===== src/rtl/rgb_fade_scheduler_if.sv =====
// Temperature sample handshake between a sensor front-end (master) and the
// RGB fade scheduler (slave).
interface rgb_fade_scheduler_if;
  logic       temp_valid;
  logic       temp_sign;
  logic [7:0] temp_mag;
  logic       temp_ready;

  modport master (output temp_valid, output temp_sign, output temp_mag, input temp_ready);
  modport slave  (input temp_valid, input temp_sign, input temp_mag, output temp_ready);
endinterface


===== src/rtl/rgb_fade_scheduler.sv =====
// RGB status LED sequencer: maps temperature samples to a colour band and duty,
// fades out/in across colour changes, drives glitch-free PWM.
module rgb_fade_scheduler #(
  parameter int PWM_BITS   = 8,
  parameter int STEP_DIV   = 50000,
  parameter int DUTY_SHIFT = 3
) (
  input  logic                  clk,
  input  logic                  reset,
  rgb_fade_scheduler_if.slave   temp_if,
  output logic                  R,
  output logic                  G,
  output logic                  B,
  output logic                  busy,
  output logic [PWM_BITS-1:0]   cur_duty
);
  localparam int SCW = (STEP_DIV > 1) ? $clog2(STEP_DIV) : 1;
  localparam int TW  = 10 + DUTY_SHIFT;
  localparam int CW  = (TW > PWM_BITS) ? TW : PWM_BITS;
  localparam logic [PWM_BITS-1:0] DUTY_MAX  = '1;
  localparam logic [SCW-1:0]      STEP_LAST = SCW'(STEP_DIV - 1);

  typedef enum logic [2:0] {
    S_IDLE     = 3'd0,
    S_FADE_OUT = 3'd1,
    S_SWITCH   = 3'd2,
    S_FADE_IN  = 3'd3,
    S_HOLD     = 3'd4
  } state_t;

  state_t              state, state_n;
  logic [PWM_BITS-1:0] cur_n, tgt_duty, tgt_n, act_duty, ramp;
  logic [2:0]          mask, mask_n, new_mask, new_mask_n;
  logic [PWM_BITS-1:0] pwm_cnt;
  logic [SCW-1:0]      step_cnt;
  logic                tick, accept;

  // ---------------- band map ----------------
  logic [2:0]          band_mask;
  logic [7:0]          band_base;
  logic [TW-1:0]       tgt_raw;
  logic [PWM_BITS-1:0] band_tgt;

  always_comb begin
    band_mask = 3'b011;
    band_base = 8'd0;
    if (temp_if.temp_sign && temp_if.temp_mag != 8'd0) begin
      if (temp_if.temp_mag < 8'd20) begin
        band_mask = 3'b001; band_base = 8'd0;
      end else begin
        band_mask = 3'b111; band_base = 8'd20;
      end
    end else if (temp_if.temp_mag < 8'd20) begin
      band_mask = 3'b011; band_base = 8'd0;
    end else if (temp_if.temp_mag < 8'd40) begin
      band_mask = 3'b110; band_base = 8'd20;
    end else if (temp_if.temp_mag < 8'd60) begin
      band_mask = 3'b010; band_base = 8'd40;
    end else if (temp_if.temp_mag < 8'd80) begin
      band_mask = 3'b101; band_base = 8'd60;
    end else begin
      band_mask = 3'b100; band_base = 8'd80;
    end
  end

  // Wide enough that (255+2) << DUTY_SHIFT never wraps before saturation.
  assign tgt_raw  = (TW'(temp_if.temp_mag - band_base) + TW'(2)) << DUTY_SHIFT;
  assign band_tgt = (CW'(tgt_raw) > CW'(DUTY_MAX)) ? DUTY_MAX : PWM_BITS'(tgt_raw);

  // ---------------- step tick ----------------
  assign tick = (step_cnt == STEP_LAST);

  always_ff @(posedge clk or negedge reset) begin
    if (!reset)    step_cnt <= '0;
    else if (tick) step_cnt <= '0;
    else           step_cnt <= step_cnt + SCW'(1);
  end

  // ---------------- handshake / status ----------------
  assign temp_if.temp_ready = (state == S_IDLE) || (state == S_HOLD) || (state == S_FADE_IN);
  assign accept             = temp_if.temp_valid && temp_if.temp_ready;
  assign busy               = !((state == S_IDLE) || (state == S_HOLD));

  assign ramp = (cur_duty < tgt_duty) ? cur_duty + PWM_BITS'(1) :
                (cur_duty > tgt_duty) ? cur_duty - PWM_BITS'(1) : cur_duty;

  // ---------------- sequencer ----------------
  always_ff @(posedge clk or negedge reset) begin
    if (!reset) begin
      state    <= S_IDLE;
      cur_duty <= '0;
      tgt_duty <= '0;
      mask     <= 3'b000;
      new_mask <= 3'b000;
    end else begin
      state    <= state_n;
      cur_duty <= cur_n;
      tgt_duty <= tgt_n;
      mask     <= mask_n;
      new_mask <= new_mask_n;
    end
  end

  // An accept always wins over a coincident tick: the ramp simply waits one step.
  always_comb begin
    state_n    = state;
    cur_n      = cur_duty;
    tgt_n      = tgt_duty;
    mask_n     = mask;
    new_mask_n = new_mask;
    case (state)
      S_IDLE, S_HOLD, S_FADE_IN: begin
        if (accept) begin
          new_mask_n = band_mask;
          tgt_n      = band_tgt;
          if (band_mask == mask || mask == 3'b000) begin
            mask_n  = band_mask;
            state_n = S_FADE_IN;
          end else begin
            state_n = S_FADE_OUT;
          end
        end else if (state == S_FADE_IN) begin
          if (tick) cur_n = ramp;
          if (cur_n == tgt_duty) state_n = S_HOLD;
        end
      end
      S_FADE_OUT: begin
        // Wait for the zero to actually reach the PWM before swapping colours.
        if (cur_duty == '0 && act_duty == '0) state_n = S_SWITCH;
        else if (tick && cur_duty != '0)      cur_n   = cur_duty - PWM_BITS'(1);
      end
      S_SWITCH: begin
        mask_n  = new_mask;
        state_n = S_FADE_IN;
      end
      default: state_n = S_IDLE;
    endcase
  end

  // ---------------- PWM ----------------
  always_ff @(posedge clk or negedge reset) begin
    if (!reset) begin
      pwm_cnt   <= '0;
      act_duty  <= '0;
      {R, G, B} <= 3'b000;
    end else begin
      pwm_cnt   <= pwm_cnt + PWM_BITS'(1);
      if (pwm_cnt == DUTY_MAX) act_duty <= cur_duty;
      {R, G, B} <= mask & {3{pwm_cnt < act_duty}};
    end
  end
endmodule

===== src/flat_wrapper.sv =====
// flat-port wrapper written by rule: the top's interface ports become plain ports
module rgb_fade_scheduler_flat 
#(
  parameter int PWM_BITS   = 8,
  parameter int STEP_DIV   = 50000,
  parameter int DUTY_SHIFT = 3
)
  (clk, reset, R, G, B, busy, cur_duty, temp_if_temp_valid, temp_if_temp_sign, temp_if_temp_mag, temp_if_temp_ready);
  rgb_fade_scheduler_if temp_if_i ();
  input  logic clk;
  input  logic reset;
  output logic R;
  output logic G;
  output logic B;
  output logic busy;
  output logic [PWM_BITS-1:0] cur_duty;
  input wire logic [$bits(temp_if_i.temp_valid)-1:0] temp_if_temp_valid;
  input wire logic [$bits(temp_if_i.temp_sign)-1:0] temp_if_temp_sign;
  input wire logic [$bits(temp_if_i.temp_mag)-1:0] temp_if_temp_mag;
  output wire logic [$bits(temp_if_i.temp_ready)-1:0] temp_if_temp_ready;
  assign temp_if_i.temp_valid = temp_if_temp_valid;
  assign temp_if_i.temp_sign = temp_if_temp_sign;
  assign temp_if_i.temp_mag = temp_if_temp_mag;
  assign temp_if_temp_ready = temp_if_i.temp_ready;
  rgb_fade_scheduler #(.PWM_BITS(PWM_BITS), .STEP_DIV(STEP_DIV), .DUTY_SHIFT(DUTY_SHIFT)) u_core (.clk(clk), .reset(reset), .temp_if(temp_if_i), .R(R), .G(G), .B(B), .busy(busy), .cur_duty(cur_duty));
endmodule

===== config.mk =====
export PLATFORM = asap7
export DESIGN_NAME = rgb_fade_scheduler_flat
export DESIGN_NICKNAME = d
export VERILOG_FILES = /design/src/rtl/rgb_fade_scheduler_if.sv /design/src/rtl/rgb_fade_scheduler.sv /design/src/flat_wrapper.sv
export SDC_FILE = /design/constraint.sdc
export NUM_CORES = 1
export LEC_CHECK = 0
export ABC_AREA = 1
export BUFFER_PORTS_ARGS = -buffer_cell BUFx2_ASAP7_75t_R
export CAP_MARGIN = 20
export CORE_ASPECT_RATIO = 1.25
export CORE_MARGIN = 1.2
export CORE_UTILIZATION = 46
export CORNER = BC
export DETAILED_ROUTE_END_ITERATION = 7
export GPL_ROUTABILITY_DRIVEN = 0
export SLEW_MARGIN = 15
export SYNTH_ARGS = -nofsm -noshare
export SYNTH_HDL_FRONTEND = slang
export SYNTH_SLANG_ARGS = --single-unit
export TNS_END_PERCENT = 1

===== constraint.sdc =====
# times in ps, capacitances in fF
create_clock -name clk -period 290 [get_ports clk]
set_clock_uncertainty 5 [all_clocks]
set_input_delay 14.5 -clock clk [delete_from_list [all_inputs] [get_ports clk]]
set_output_delay 14.5 -clock clk [all_outputs]
set_load 5 [all_outputs]

# Word level (Yosys, flattened, before mapping)
# Index checks and enable logic that the tools add are counted.
dict set report word_totals {
  reg_bits 60
  in_bits 12
}
dict set report classes {
  n_addsub 6
  magnitude_cmp 8
  eq_ne 17
  n_mux 34
  bitwise 1
  reduce_logical 21
}
# op count
set ops {}
lappend ops {{two-way mux 8 bit} 15}
lappend ops {{two-way mux 3 bit} 11}
lappend ops {{adder 16 x 1 -> 16 bit (second input constant)} 1}
lappend ops {{adder 8 x 1 -> 8 bit (second input constant)} 2}
lappend ops {{== test 16 bit (second input constant)} 1}
lappend ops {{zero test 8 bit} 2}
lappend ops {{< comparator 8 x 6 -> 1 bit (second input constant)} 2}
lappend ops {{< comparator 8 bit} 2}
lappend ops {{two-way mux 16 bit} 1}
lappend ops {{case mux 8 bit (2 select lines)} 1}
lappend ops {{nonzero test 8 bit} 2}
lappend ops {{> comparator 13 x 8 -> 1 bit (second input constant)} 1}
lappend ops {{adder 10 x 2 -> 10 bit (second input constant)} 1}
lappend ops {{!= test 2 x 1 -> 1 bit (second input constant)} 5}
lappend ops {{case mux 3 bit (3 select lines)} 1}
lappend ops {{subtractor 8 x 8 -> 9 bit} 1}
lappend ops {{== test 8 bit} 1}
lappend ops {{== test 8 bit (second input constant)} 1}
lappend ops {{> comparator 8 bit} 1}
lappend ops {{< comparator 8 x 5 -> 1 bit (second input constant)} 1}
lappend ops {{< comparator 8 x 7 -> 1 bit (second input constant)} 1}
lappend ops {{subtractor 8 x 1 -> 8 bit (second input constant)} 1}
lappend ops {{two-way mux 7 bit} 1}
lappend ops {{== test 3 x 2 -> 1 bit (second input constant)} 2}
lappend ops {{other kinds (19)} 29}

# Depth between registers and ports, before layout
# Gate-level depths: netlist of run 1.
dict set report logic_depth {
  depth_word 12
  ltp_mapped 16
}

# Worst setup path after synthesis of run 1
# OpenSTA, ideal clock, no wires.
dict set report synth_timing {
  kind {register -> register}
  from {reg u_core.state[1]}
  to {reg u_core.cur_duty[4]}
  t_arrival_ps 258.2
  required_ps 269.9
  path_slack_ps 11.7
  stages_incl_launch_ff 11
  period_less_slack_ps 278.3
  path_cell_list {DFFASRHQNx1 > NAND2x1 > NAND2x1 > AND2x2 > INVx2 > AND3x1 > BUFx2 > INVx1 > AO21x1 > AO21x1 > OAI21x1}
}
dict set report synth_between {
  elab_chain_cells 6
  elab_cells_between_ends 15
}
# item line_no
set synth_rtl {}
lappend synth_rtl {{start: declaration} rgb_fade_scheduler.sv:31} ;# state_t state, state_n;
lappend synth_rtl {{start signal: assignment} rgb_fade_scheduler.sv:96} ;# state <= state_n;
lappend synth_rtl {{== test 3 bit or zero test 3 bit (tied branches)} rgb_fade_scheduler.sv:80} ;# assign temp_if.temp_ready = (state == S_IDLE) || (state == S_HOLD) || (state == S_FADE_IN);
lappend synth_rtl {{logical OR 1 bit} rgb_fade_scheduler.sv:80}
lappend synth_rtl {{logical OR 1 bit (*)} rgb_fade_scheduler.sv:80}
lappend synth_rtl {{net temp_if_temp_ready} flat_wrapper.sv:20} ;# output wire logic [$bits(temp_if_i.temp_ready)-1:0] temp_if_temp_ready;
lappend synth_rtl {{logical AND 1 bit (*)} rgb_fade_scheduler.sv:81} ;# assign accept = temp_if.temp_valid && temp_if.temp_ready;
lappend synth_rtl {{!= test 2 bit (no line) (*)} -}
lappend synth_rtl {{AND reduction 5 bit (no line) (*)} -}
lappend synth_rtl {{end signal: assignment} rgb_fade_scheduler.sv:97} ;# cur_duty <= cur_n;
lappend synth_rtl {{end: declaration} rgb_fade_scheduler.sv:15} ;# output logic [PWM_BITS-1:0] cur_duty
# Mark *: on every way through the listed nets, which the timed path passes. The rest lies on a longest branch.
# A chain may end at the register's enable or synchronous reset.

# Worst setup path after layout of run 1
dict set report layout_timing {
  from {reg u_core.cur_duty[0]}
  to {reg u_core.state[1]}
}
dict set report layout_between {
  elab_chain_cells 10
  elab_cells_between_ends 16
}
# item line_no
set layout_rtl {}
lappend layout_rtl {{subtractor 8 x 1 -> 8 bit or > comparator 8 bit (tied branches)} rgb_fade_scheduler.sv:85} ;# (cur_duty > tgt_duty) ? cur_duty - PWM_BITS'(1) : cur_duty;
lappend layout_rtl {{two-way mux 8 bit} rgb_fade_scheduler.sv:85}
lappend layout_rtl {{two-way mux 8 bit} rgb_fade_scheduler.sv:84} ;# assign ramp = (cur_duty < tgt_duty) ? cur_duty + PWM_BITS'(1) :
lappend layout_rtl {{two-way mux 8 bit} rgb_fade_scheduler.sv:123} ;# if (tick) cur_n = ramp;
lappend layout_rtl {{two-way mux 8 bit} rgb_fade_scheduler.sv:122} ;# end else if (state == S_FADE_IN) begin
lappend layout_rtl {{two-way mux 8 bit} rgb_fade_scheduler.sv:113} ;# if (accept) begin
lappend layout_rtl {{two-way mux 8 bit} rgb_fade_scheduler.sv:111} ;# case (state)
lappend layout_rtl {{== test 8 bit} rgb_fade_scheduler.sv:124} ;# if (cur_n == tgt_duty) state_n = S_HOLD;
lappend layout_rtl {{!= test 3 x 1 -> 1 bit (no line)} -}
lappend layout_rtl {{AND reduction 3 bit (no line) (*)} -}
# Mark *: on every way between the ends. The rest lies on a longest branch, timed or not. The select of a mux whose other input is x is not followed.

==> metrics.csv, run 1 <==
stage,metric,value,unit
worst_setup_path,Levels on crit path,13,
worst_setup_path,CP Cell Sequence,NOR3x1 > NOR2x1 > OAI21x1 > AOI21x1 > NOR2x1 > NAND2x1 > AOI21x1 > XOR2x2 > NAND2x1 > NOR2x1 > NAND2x1 > AOI21x1 > AOI21x1,
synthesis,post-synthesis xor/xnor area fraction,0.0974,
final_layout,share of layout cells above drive strength 1,0.292,
run,max-cap violations,0,
synthesis,Simple-Gate Fraction of Synth Area,0.300,
drt,DR iter-0 viols,82,
floorplanning,Horiz. Die Dim,13.6,um
floorplanning,CORE AREA,152,um^2
worst_setup_path,CP top delay family,simple AND/OR/NAND/NOR gates,
floorplanning,Top Ports,25,
pwr,PwrDens,23200,mW/mm^2
global_route,pin count of the biggest net entering global routing,32,
pwr,total power,1.94,mW
drt,vias after detailed routing,4902,
clock_tree,CTS root buffer,BUFx4,
synthesis,Seq cells post-synth,58,
worst_setup_path,"Buf+Inv Stages, Crit Path",0,
timing,Max Clk Rate,3.48,GHz
clock_tree,CTS tree,done,
worst_setup_path,Crit path largest cell delay,63,ps
hold_path,hold path cells,5,
clock_tree,number of buffers created by CTS,9,
drt,WL final,1.39,mm
worst_setup_path,worst-path fanout max,6,
final_layout,Layout Area Growth over Synthesis,17.0,%
worst_setup_path,most frequent CP cell,AOI21x1,
worst_setup_path,Setup Crit Path Kind,reg2reg,
worst_setup_path,CP arrival,315,ps
worst_setup_path,CP Launch Type,register,
timing,WHS,1.04,ps
floorplanning,Die ar.,222,um^2
synthesis,post-synth cell types,43,
final_layout,Layout Utilization,0.549,
placement,number of port buffers,24,
synthesis,"Cell Area, Synth",71.6,um^2
synthesis,Ys Warns,1,
final_layout,nets,699,
global_route,global-route wire length before repair,2.27,mm
worst_setup_path,CP endpoint kind,register,
timing,minimum clock period,287,ps
synthesis,Post-Synthesis Cells,556,
global_route,Tot GR Track Use,0.0802,
global_route,vias in the first global route,4710,
timing,RSZ-0062 raised after global routing,true,
timing,fraction of the cycle the final worst path needs,0.990,
floorplanning,Rows,51,
synthesis,average size of a mapped cell,0.129,um^2
timing,Finish-stage setup viols,0,
drt,Final ANT Viol Nets,0,
synthesis,largest family of logic cells by synthesized area,simple AND/OR/NAND/NOR gates,
clock_tree,H-tree depth,3,
clock_tree,# clock sinks,58,
worst_setup_path,path depth of the worst reg2reg path,13,
worst_setup_path,worst endpoint required time,318,ps
drt,Detailed Routing Iterations Pass 1,3,
drt,routed vias/inst,6.18,
pwr,Max VDD drop,5.67,mV
placement,post-detail-place hpwl,1.13,mm
clock_tree,clock buffer depth,2,
final_layout,antenna cells,0,
clock_tree,Clock transition at path regs,18,ps
floorplanning,die height,16.3,um
clock_tree,Skew-Pair Late Insertion Delay,47,ps
timing,Fin. Hold Viols,0,
drt,drt drc,0,
synthesis,"Seq/Total Area, Yosys",0.307,
pwr,P_leak,46.8,nW
outcome,status,finished clean,
global_route,grt ovf,0,
timing,worst slew pin tran,91.3,ps
hold_path,Tightest Hold Check Type,in2reg,
worst_setup_path,slowest CP cell,DFFASRHQNx1,
timing,Relative slew margins,0.715,
synthesis,compound-gate portion of the synthesized area,0.203,
drt,drt wl/cell,1.76,um
floorplanning,Initial Utilization,0.470,
synthesis,Adder-Cell Fraction of Synth Area,0.00652,
timing,Final Slew Violations,0,
## sequential cells by signal, indices dropped and copies added (netlist names)
register	flops
u_core.B	1
u_core.G	1
u_core.R	1
u_core.act_duty	8
u_core.cur_duty	8
u_core.mask	3
u_core.new_mask	3
u_core.pwm_cnt	8
u_core.state	3
u_core.step_cnt	16
u_core.tgt_duty	6
## power by group
group,total (mW),internal [mW],switching [mW]
clock network,0.272,0.144,0.127
logic,1.28,0.539,0.743
registers,0.385,0.310,0.0758
total,1.94,0.993,0.947
## cell usage after synthesis
library cell / instances / area [um^2]
AND3x1: 24 / 2.10
INVx6: 1 / 0.117
FAx1: 1 / 0.204
INVx4: 1 / 0.0875
OA211x2: 2 / 0.233
NOR2x2: 6 / 0.875
BUFx12f: 1 / 0.262
OA22x2: 2 / 0.292
AO221x1: 1 / 0.146
NOR2x1: 76 / 6.65
INVx1: 79 / 3.46
OAI21x1: 34 / 3.97
AND5x1: 1 / 0.117
INVx3: 1 / 0.0729
AOI211x1: 5 / 0.875
OR3x1: 1 / 0.0875
NAND2x2: 6 / 0.875
OR4x1: 1 / 0.102
AO31x2: 1 / 0.233
BUFx3: 1 / 0.0875
AO22x1: 5 / 0.656
NAND3x1: 15 / 2.41
NOR3x1: 10 / 1.60
XNOR2x1: 1 / 0.175
DFFASRHQNx1: 58 / 22.0
MAJx2: 2 / 0.262
OA21x2: 13 / 1.33
XNOR2x2: 3 / 0.481
INVx2: 9 / 0.525
AOI22x1: 2 / 0.292
AOI21x1: 33 / 3.85
AO21x1: 29 / 2.54
AND4x1: 2 / 0.204
OR2x2: 4 / 0.350
BUFx6f: 5 / 0.729
AND2x2: 20 / 1.75
XOR2x1: 4 / 0.700
NAND2x1: 50 / 4.37
BUFx2: 6 / 0.437
XOR2x2: 35 / 5.61
AO21x2: 1 / 0.102
TIEHIx1: 1 / 0.0437
BUFx4f: 3 / 0.350
## metrics by stage
step | setup TNS (ps) | instances | setup slack, ps | instance area [um^2]
after floorplan | 0 | 613 | 11.7 | 74.1
final | 0 | 793 | 3.03 | 83.7
after global placement | 0 | 765 | 7.51 | 80.7
after global routing | -13.6 | 793 | -5.54 | 83.7
after CTS | 0 | 788 | 2.02 | 83.2
after detailed placement | 0 | 765 | 5.33 | 80.7
## layout make-up
cell class              count  area [um^2]
fillers                   853         68.7
multi-input cells         390         43.4
flip-flops and latches     58         22.0
repair buffers             78         6.60
inverters                  91         4.26
well taps                 102         2.97
tie cells                  58         2.54
clock buffers              12         1.56
clock inverters             4        0.365
## placed cells by master (no fill, tap or decap), types with 2 or more instances in the layout
cell type and n:
AOI22x1 2, BUFx4 9, OA21x2 13, AND4x1 2
NOR2x2 6, OA22x2 2, AND2x2 20, AOI211x1 5
OAI21x1 34, AO22x1 5, NOR2x1 76, AOI21x1 33
BUFx3 43, AO21x1 29, NOR3x1 10, NAND2x2 6
NAND3x1 15, TIEHIx1 58, AND3x1 23, XOR2x1 4
DFFASRHQNx1 58, BUFx12 2, BUFx2 31, XNOR2x2 3
OR2x2 4, INVx4 4, MAJx2 2, NAND2x1 50
INVx1 79, INVx2 9, OA211x2 2, XOR2x2 35
BUFx6f 4
## cells by family (layout without fill, tap and decap cells)
| logic type | Yosys count | in the layout |
|---|---|---|
| AND/OR/NAND/NOR | 216 | 216 |
| AO/OA/AOI/OAI | 128 | 128 |
| buffers and inverters | 107 | 185 |
| flip-flops | 58 | 58 |
| XOR/XNOR | 43 | 43 |
| adder cells (fa/ha/maj) | 3 | 3 |
| other | 1 | 58 |
## path summary, 6_finish.rpt
| check | from | to | slack, ps |
|---|---|---|---|
| min | temp_if_temp_mag[1] | u_core.tgt_duty[5]$_DFFE_PN0P_ | 1 |
| max in group asynchronous | reset | u_core.B$_DFF_PN0_ | 243 |
| max | u_core.cur_duty[0]$_DFFE_PN0P_ | u_core.state[1]$_DFFE_PN0P_ | 3 |
| min in group asynchronous | reset | u_core.act_duty[4]$_DFFE_PN0P_ | 9 |
| max reg2reg | u_core.cur_duty[0]$_DFFE_PN0P_ | u_core.state[1]$_DFFE_PN0P_ | 3 |
| min reg2reg | u_core.step_cnt[0]$_DFF_PN0_ | u_core.step_cnt[0]$_DFF_PN0_ | 31 |
## worst register-to-register path, delay by kind of cell, from the launching register on
kind / cells / stage delay (ps)
AOI/OAI and AO/OA: 5 / 68
xor gates and xnor gates: 1 / 22
DFF: 1 / 63
and+or+nand+nor: 7 / 114
## metal layers
layer	wire [um]	GRT usage	share of wire
M6	0	0	0
M5	24	0.0173	0.017
M7	0	0	0
M3	781	0.183	0.56
M2	515	0.166	0.37
M4	72	0.0173	0.052
## what timing repair did
action | 4_1_cts | 5_1_grt
hold buffers | 7 | 0
gates resized for setup | 0 | 1
setup buffers | 0 | 5
hold endpoints to repair | 32 | 0
endpoints found under the setup margin | 0 | 4
Power figures use the tool's default switching activity.
==> run 2: changes to the inputs <==
--- a/config.mk
+++ b/config.mk
@@ -8,12 +8,13 @@
 export ABC_AREA = 1
 export BUFFER_PORTS_ARGS = -buffer_cell BUFx2_ASAP7_75t_R
 export CAP_MARGIN = 20
-export CORE_ASPECT_RATIO = 1.25
+export CORE_ASPECT_RATIO = 1.4
 export CORE_MARGIN = 1.2
 export CORE_UTILIZATION = 46
 export CORNER = BC
 export DETAILED_ROUTE_END_ITERATION = 7
 export GPL_ROUTABILITY_DRIVEN = 0
+export SETUP_SLACK_MARGIN = 15.0
 export SLEW_MARGIN = 15
 export SYNTH_ARGS = -nofsm -noshare
 export SYNTH_HDL_FRONTEND = slang
==> run 2 against run 1 <==
  * The flow now finishes with violations (negative hold slack)
  * Cell count grew 4.0%
  * Power is 5.0% higher
  * Via count is 2.6% higher
  * Count of clock-buffer cells in the layout is 1 higher
  * Sequential power decreased by 5.2%
  * Die area increased by 0.23%
  * Register-to-register slack improved by 5 ps
  * Maximum frequency is 1.6% higher
  * First-iteration DRC count grew 21%
  * Core utilization increased by 1.8 points
  * Largest power group unchanged
==> metrics.csv, run 2 (synthesis gave the netlist of run 1 again) <==
stage,metric,value,unit
placement,Placed Cells,771,
worst_setup_path,Crit path largest cell delay,53,ps
global_route,grt ovf,0,
pwr,Combinational Power Share,0.691,
pwr,Sw Ratio,0.476,
pwr,sequential power share,0.179,
clock_tree,CTS root buffer,BUFx4,
worst_setup_path,path depth of the worst reg2reg path,15,
drt,routed length on M3,893,um
drt,DR iter-0 viols,99,
timing,minimum clock period,282,ps
drt,drt wl/cell,1.80,um
final_layout,max FFs per register,16,
worst_setup_path,CP Launch Type,register,
final_layout,nets,725,
drt,WL final,1.49,mm
pwr,Clock power frac,0.130,
global_route,vias in the first global route,4827,
worst_setup_path,worst-path fanout max,4,
timing,Setup TNS,0,ps
drt,vias after detailed routing,5031,
worst_setup_path,CP Cell Sequence,BUFx3 > XOR2x1 > NOR2x2 > NAND2x2 > OAI21x1 > BUFx3 > OAI21x1 > INVx1 > AOI21x1 > NOR3x1 > NOR2x1 > NOR2x1 > NAND2x1 > AOI21x1 > AOI21x1,
drt,Detailed Routing Iterations Pass 1,4,
final_layout,antenna cells,0,
floorplanning,Horiz. Die Dim,12.9,um
final_layout,most frequent cells in the layout,"NOR2x1, INVx1, BUFx3",
placement,number of port buffers,24,
worst_setup_path,most frequent CP cell,AOI21x1,
final_layout,Finished Layout Cells,825,
final_layout,Layout Area Growth over Synthesis,21.0,%
timing,Finish-stage setup viols,0,
outcome,status,finished with violations,
clock_tree,Clock transition at path regs,15,ps
hold_path,Tightest Hold Check Type,in2async,
worst_setup_path,CP arrival,311,ps
global_route,Tot GR Track Use,0.0824,
worst_setup_path,slowest CP cell,DFFASRHQNx1,
floorplanning,Die ar.,222,um^2
clock_tree,Skew-Pair Late Insertion Delay,47,ps
floorplanning,Initial Utilization,0.469,
drt,routed vias/inst,6.10,
drt,drt drc,0,
drt,M4 wire length,62,um
final_layout,share of layout cells above drive strength 1,0.322,
floorplanning,Top Ports,25,
clock_tree,# clock sinks,58,
pwr,PwrDens,23500,mW/mm^2
timing,WHS,-10.3,ps
timing,RSZ-0062 raised after global routing,true,
timing,worst slew pin tran,206,ps
timing,Fin. Hold Viols,7,
drt,Final ANT Viol Nets,0,
outcome,failing checks,negative hold slack,
timing,Relative slew margins,0.358,
pwr,Max VDD drop,7.23,mV
timing,Max Clk Rate,3.54,GHz
worst_setup_path,CP endpoint kind,register,
clock_tree,CTS tree,done,
final_layout,"commonest non-fill, non-tap cell in the layout",NOR2x1,
global_route,global-route wire length before repair,2.34,mm
floorplanning,die height,17.2,um
floorplanning,Rows,54,
clock_tree,H-tree depth,3,
floorplanning,CORE AREA,153,um^2
placement,post-detail-place hpwl,1.19,mm
clock_tree,clock buffer depth,2,
clock_tree,number of buffers created by CTS,9,
worst_setup_path,worst endpoint required time,318,ps
pwr,Internal,1.07,mW
timing,Final Slew Violations,0,
drt,M2 wire length,497,um
pwr,P_leak,49.8,nW
global_route,pin count of the biggest net entering global routing,50,
run,max-cap violations,0,
timing,fraction of the cycle the final worst path needs,0.974,
worst_setup_path,Setup Crit Path Kind,reg2reg,
final_layout,Top reg by flops,u_core.step_cnt,
pwr,switching power,0.969,mW
==> run 2: final cells by class <==
type	count	area, um^2
flip-flops and latches	58	22.0
well taps	108	3.15
multi-input cells	391	43.6
fillers	867	66.1
tie cells	58	2.54
repair buffers	103	9.16
clock buffers	13	1.63
inverters	91	4.30
clock inverters	3	0.233
==> run 2: per-layer routing <==
| metal | GRT usage | vias up | part of all wire |
|---|---|---|---|
| M4 | 0.0143 | 29 | 0.042 |
| M7 | 0 | - | 0 |
| M6 | 0 | 0 | 0 |
| M2 | 0.155 | 2824 | 0.33 |
| M3 | 0.203 | 163 | 0.60 |
| M5 | 0.0185 | 0 | 0.022 |
| M1 | - | 2015 | - |
==> run 2: worst paths after layout <==
check                                                    start                              to  slack (ps)
worst max-delay path            u_core.cur_duty[6]$_DFFE_PN0P_     u_core.state[1]$_DFFE_PN0P_           8
worst min-delay path                                     reset  u_core.cur_duty[1]$_DFFE_PN0P_         -10
worst max register to register  u_core.cur_duty[6]$_DFFE_PN0P_     u_core.state[1]$_DFFE_PN0P_           8
worst min register to register     u_core.pwm_cnt[0]$_DFF_PN0_     u_core.pwm_cnt[0]$_DFF_PN0_          33
max in group asynchronous                                reset  u_core.tgt_duty[4]$_DFFE_PN0P_         225
min in group clk                           temp_if_temp_mag[1]  u_core.tgt_duty[5]$_DFFE_PN0P_           2
==> run 2: critical path, delay by kind of cell (launching register included) <==
family                    cells  cell delay (ps)
xor gates and xnor gates      1               19
buffers and inverters         3               49
AOI/OAI and AO/OA             5               61
and+or+nand+nor               6               78
DFF                           1               53
==> run 2: through the flow <==
stage	utilization	total power [mW]	instance area, um^2	hold slack (ps)	setup WS (ps)
6_report	0.567	2.04	86.6	-10.3	7.63
3_3_place_gp	0.531	1.66	81.1	31.9	4.04
4_1_cts	0.555	1.98	84.7	1.93	10.7
5_1_grt	0.567	2.11	86.6	2.61	0.372
2_1_floorplan	-	1.46	74.1	-7.40	13.2
3_5_place_dp	0.531	1.67	81.1	32.3	3.51
==> run 2: what timing repair did <==
item	CTS	global route
endpoints found under the hold margin	11	0
gates resized for setup	3	3
pin swaps	2	11
cloned	0	2
hold buffers	6	0
setup buffers	13	17
setup endpoints to repair	4	4
==> run 2: power groups by stage <==
| stage | logic (mW) | clock network, mW | registers [mW] |
|---|---|---|---|
| after floorplan | 1.09 | 0 | 0.364 |
| after global placement | 1.27 | 0 | 0.393 |
| after detailed placement | 1.27 | 0 | 0.394 |
| after CTS | 1.34 | 0.269 | 0.366 |
| after global routing | 1.46 | 0.279 | 0.369 |
| final | 1.41 | 0.264 | 0.365 |
==> run 3: changes to the inputs <==
--- a/config.mk
+++ b/config.mk
@@ -14,6 +14,7 @@
 export CORNER = BC
 export DETAILED_ROUTE_END_ITERATION = 7
 export GPL_ROUTABILITY_DRIVEN = 0
+export PLACE_DENSITY_LB_ADDON = 0.3
 export SETUP_SLACK_MARGIN = 15.0
 export SLEW_MARGIN = 15
 export SYNTH_ARGS = -nofsm -noshare
==> run 3 against run 2 <==
  * The run now ends clean
  * Die area unchanged
  * Via count down 0.74%
  * Hold slack better by 13 ps
  * Worst setup slack better by 5.2 ps
  * Routed wire length down 6.8%
  * Sequential cell count unchanged
  * Critical path depth unchanged
  * Critical path type unchanged
  * Critical endpoint unchanged
  * Largest cell class unchanged
==> metrics.csv, run 3 (synthesis gave the netlist of run 1 again) <==
stage,metric,value,unit
worst_setup_path,worst-path fanout max,9,
floorplanning,die height,17.2,um
worst_setup_path,Setup Crit Path Kind,reg2reg,
worst_setup_path,CP arrival,304,ps
pwr,switching power,0.967,mW
drt,M2 wire length,458,um
drt,Detailed Routing Iterations Pass 1,4,
run,max-cap violations,0,
timing,Finish-stage setup viols,0,
final_layout,antenna cells,0,
timing,Fin. Hold Viols,0,
pwr,Internal,1.01,mW
worst_setup_path,CP top delay family,compound AO/OA/AOI/OAI gates,
outcome,status,finished clean,
drt,vias after detailed routing,4994,
drt,WL final,1.39,mm
clock_tree,CTS tree,done,
timing,Relative slew margins,0.357,
timing,final worst setup slack,12.8,ps
global_route,M3 Track Usage GR,0.189,
final_layout,Top reg by flops,u_core.step_cnt,
worst_setup_path,most frequent CP cell,AOI21x1,
clock_tree,clock buffer depth,2,
worst_setup_path,CP Launch Type,register,
clock_tree,number of buffers created by CTS,9,
timing,fraction of the cycle the final worst path needs,0.956,
global_route,global routing usage on M4,0.0148,
drt,routed vias/inst,6.16,
final_layout,share of layout cells above drive strength 1,0.313,
global_route,pin count of the biggest net entering global routing,59,
pwr,Sw Ratio,0.488,
final_layout,Finished Layout Cells,811,
worst_setup_path,worst reg2reg startpoint,u_core.cur_duty[3]$_DFFE_PN0P_,
drt,drt drc,0,
pwr,sequential power share,0.185,
clock_tree,CTS root buffer,BUFx4,
global_route,vias in the first global route,4901,
pwr,Max VDD drop,8.56,mV
clock_tree,H-tree depth,3,
floorplanning,Initial Utilization,0.469,
worst_setup_path,slowest CP cell,DFFASRHQNx1,
drt,Final ANT Viol Nets,0,
global_route,GR peak layer,M3,
timing,Final Slew Violations,0,
clock_tree,Clock transition at path regs,16,ps
worst_setup_path,CP Launch Point,u_core.cur_duty[3]$_DFFE_PN0P_,
worst_setup_path,CP endpoint kind,register,
final_layout,Layout Area Growth over Synthesis,19.2,%
global_route,global-route wire length before repair,2.30,mm
hold_path,Tightest Hold Check Type,in2reg,
placement,Placed Cells,761,
placement,number of port buffers,24,
floorplanning,Top Ports,25,
drt,routed length on M3,827,um
timing,RSZ-0062 raised after global routing,true,
floorplanning,Die ar.,222,um^2
global_route,M2 usage,0.154,
timing,worst slew pin tran,206,ps
placement,post-detail-place hpwl,1.11,mm
pwr,P_leak,48.1,nW
worst_setup_path,worst endpoint required time,317,ps
final_layout,max FFs per register,16,
drt,M4 wire length,75,um
drt,drt wl/cell,1.71,um
timing,Max Clk Rate,3.61,GHz
pwr,Clock power frac,0.125,
floorplanning,Horiz. Die Dim,12.9,um
pwr,Combinational Power Share,0.689,
clock_tree,Skew-Pair Late Insertion Delay,47,ps
worst_setup_path,Crit path largest cell delay,43,ps
final_layout,most frequent cells in the layout,"INVx1, NOR2x1, DFFASRHQNx1, TIEHIx1, BUFx3",
placement,pre-CTS setup slack,2.18,ps
hold_path,Hold Startpoint,temp_if_temp_mag[1],
floorplanning,Rows,54,
clock_tree,# clock sinks,58,
worst_setup_path,CP Cell Sequence,BUFx6f > INVx6 > NOR2x2 > AOI21x1 > NOR2x1 > OAI21x1 > BUFx6f > OAI21x1 > INVx1 > AOI21x1 > XOR2x2 > NOR2x1 > NAND2x1 > AOI21x1 > AOI21x1,
global_route,Tot GR Track Use,0.0790,
global_route,grt ovf,0,
pwr,PwrDens,23200,mW/mm^2
floorplanning,CORE AREA,153,um^2
timing,minimum clock period,277,ps
timing,Setup TNS,0,ps
final_layout,nets,711,
worst_setup_path,"Buf+Inv Stages, Crit Path",4,
drt,DR iter-0 viols,84,
==> run 3: cell types whose count changed in the layout (fill, tap and decap cells not counted), moves of 2 or more <==
cell     before  now
BUFx6f       10    6
NAND2x1      49   47
NAND2x2       7    9
BUFx2        31   29
BUFx3        63   54
==> run 3: layout make-up <==
type	instances	area, um^2
clock inverters	5	0.423
multi-input cells	391	43.9
flip-flops and latches	58	22.0
repair buffers	89	7.71
inverters	91	4.30
tie cells	58	2.54
fillers	824	67.4
well taps	108	3.15
clock buffers	11	1.33
==> run 3: stage by stage <==
step                      cell area [um^2]  power, mW   util  hold slack (ps)
after CTS                             85.0       1.98  0.556             1.15
after global placement                80.2       1.63  0.525             31.8
after detailed placement              80.2       1.64  0.525             32.2
after floorplan                       74.1       1.46      -            -7.40
final                                 85.3       1.98  0.559             2.96
after global routing                  85.3       2.05  0.559             1.96
==> run 3: power groups by stage <==
stage / clock (mW) / combinational, mW / sequential, mW
3_5_place_dp: 0 / 1.24 / 0.400
4_1_cts: 0.253 / 1.36 / 0.367
5_1_grt: 0.264 / 1.41 / 0.371
2_1_floorplan: 0 / 1.09 / 0.364
6_report: 0.248 / 1.37 / 0.367
3_3_place_gp: 0 / 1.23 / 0.398
==> run 3: path summary, 6_finish.rpt <==
check | slack, ps | endpoint | cells past startpoint
max | 13 | u_core.state[1]$_DFFE_PN0P_ | 15
min | 3 | u_core.tgt_duty[5]$_DFFE_PN0P_ | 5
max reg2reg | 13 | u_core.state[1]$_DFFE_PN0P_ | 15
min reg2reg | 33 | u_core.pwm_cnt[0]$_DFF_PN0_ | 0
max in group asynchronous | 226 | u_core.pwm_cnt[4]$_DFF_PN0_ | 2
min in group asynchronous | 7 | u_core.cur_duty[5]$_DFFE_PN0P_ | 2
==> run 3: repair_timing <==
item | 4_1_cts | 5_1_grt
pin swaps | 10 | 10
hold buffers | 4 | 1
setup buffers | 27 | 1
cloned | 0 | 1
setup endpoints to repair | 4 | 6
hold endpoints to repair | 5 | 2
gates resized for setup | 4 | 3
==> run 3: per-layer routing <==
| metal | up-vias | share of wire |
|---|---|---|
| M1 | 1986 | - |
| M2 | 2788 | 0.33 |
| M3 | 197 | 0.60 |
| M4 | 23 | 0.054 |
| M5 | 0 | 0.017 |
| M6 | 0 | 0 |
| M7 | - | 0 |
==> run 3: worst register-to-register path: stages, from the launching register on <==
cell         delay (ps)
DFFASRHQNx1          43
BUFx6f               20
INVx6                18
NOR2x2               11
AOI21x1              17
NOR2x1               12
OAI21x1              17
BUFx6f               19
OAI21x1               9
INVx1                 9
AOI21x1              15
XOR2x2               28
NOR2x1                9
NAND2x1              11
AOI21x1              11
AOI21x1              11
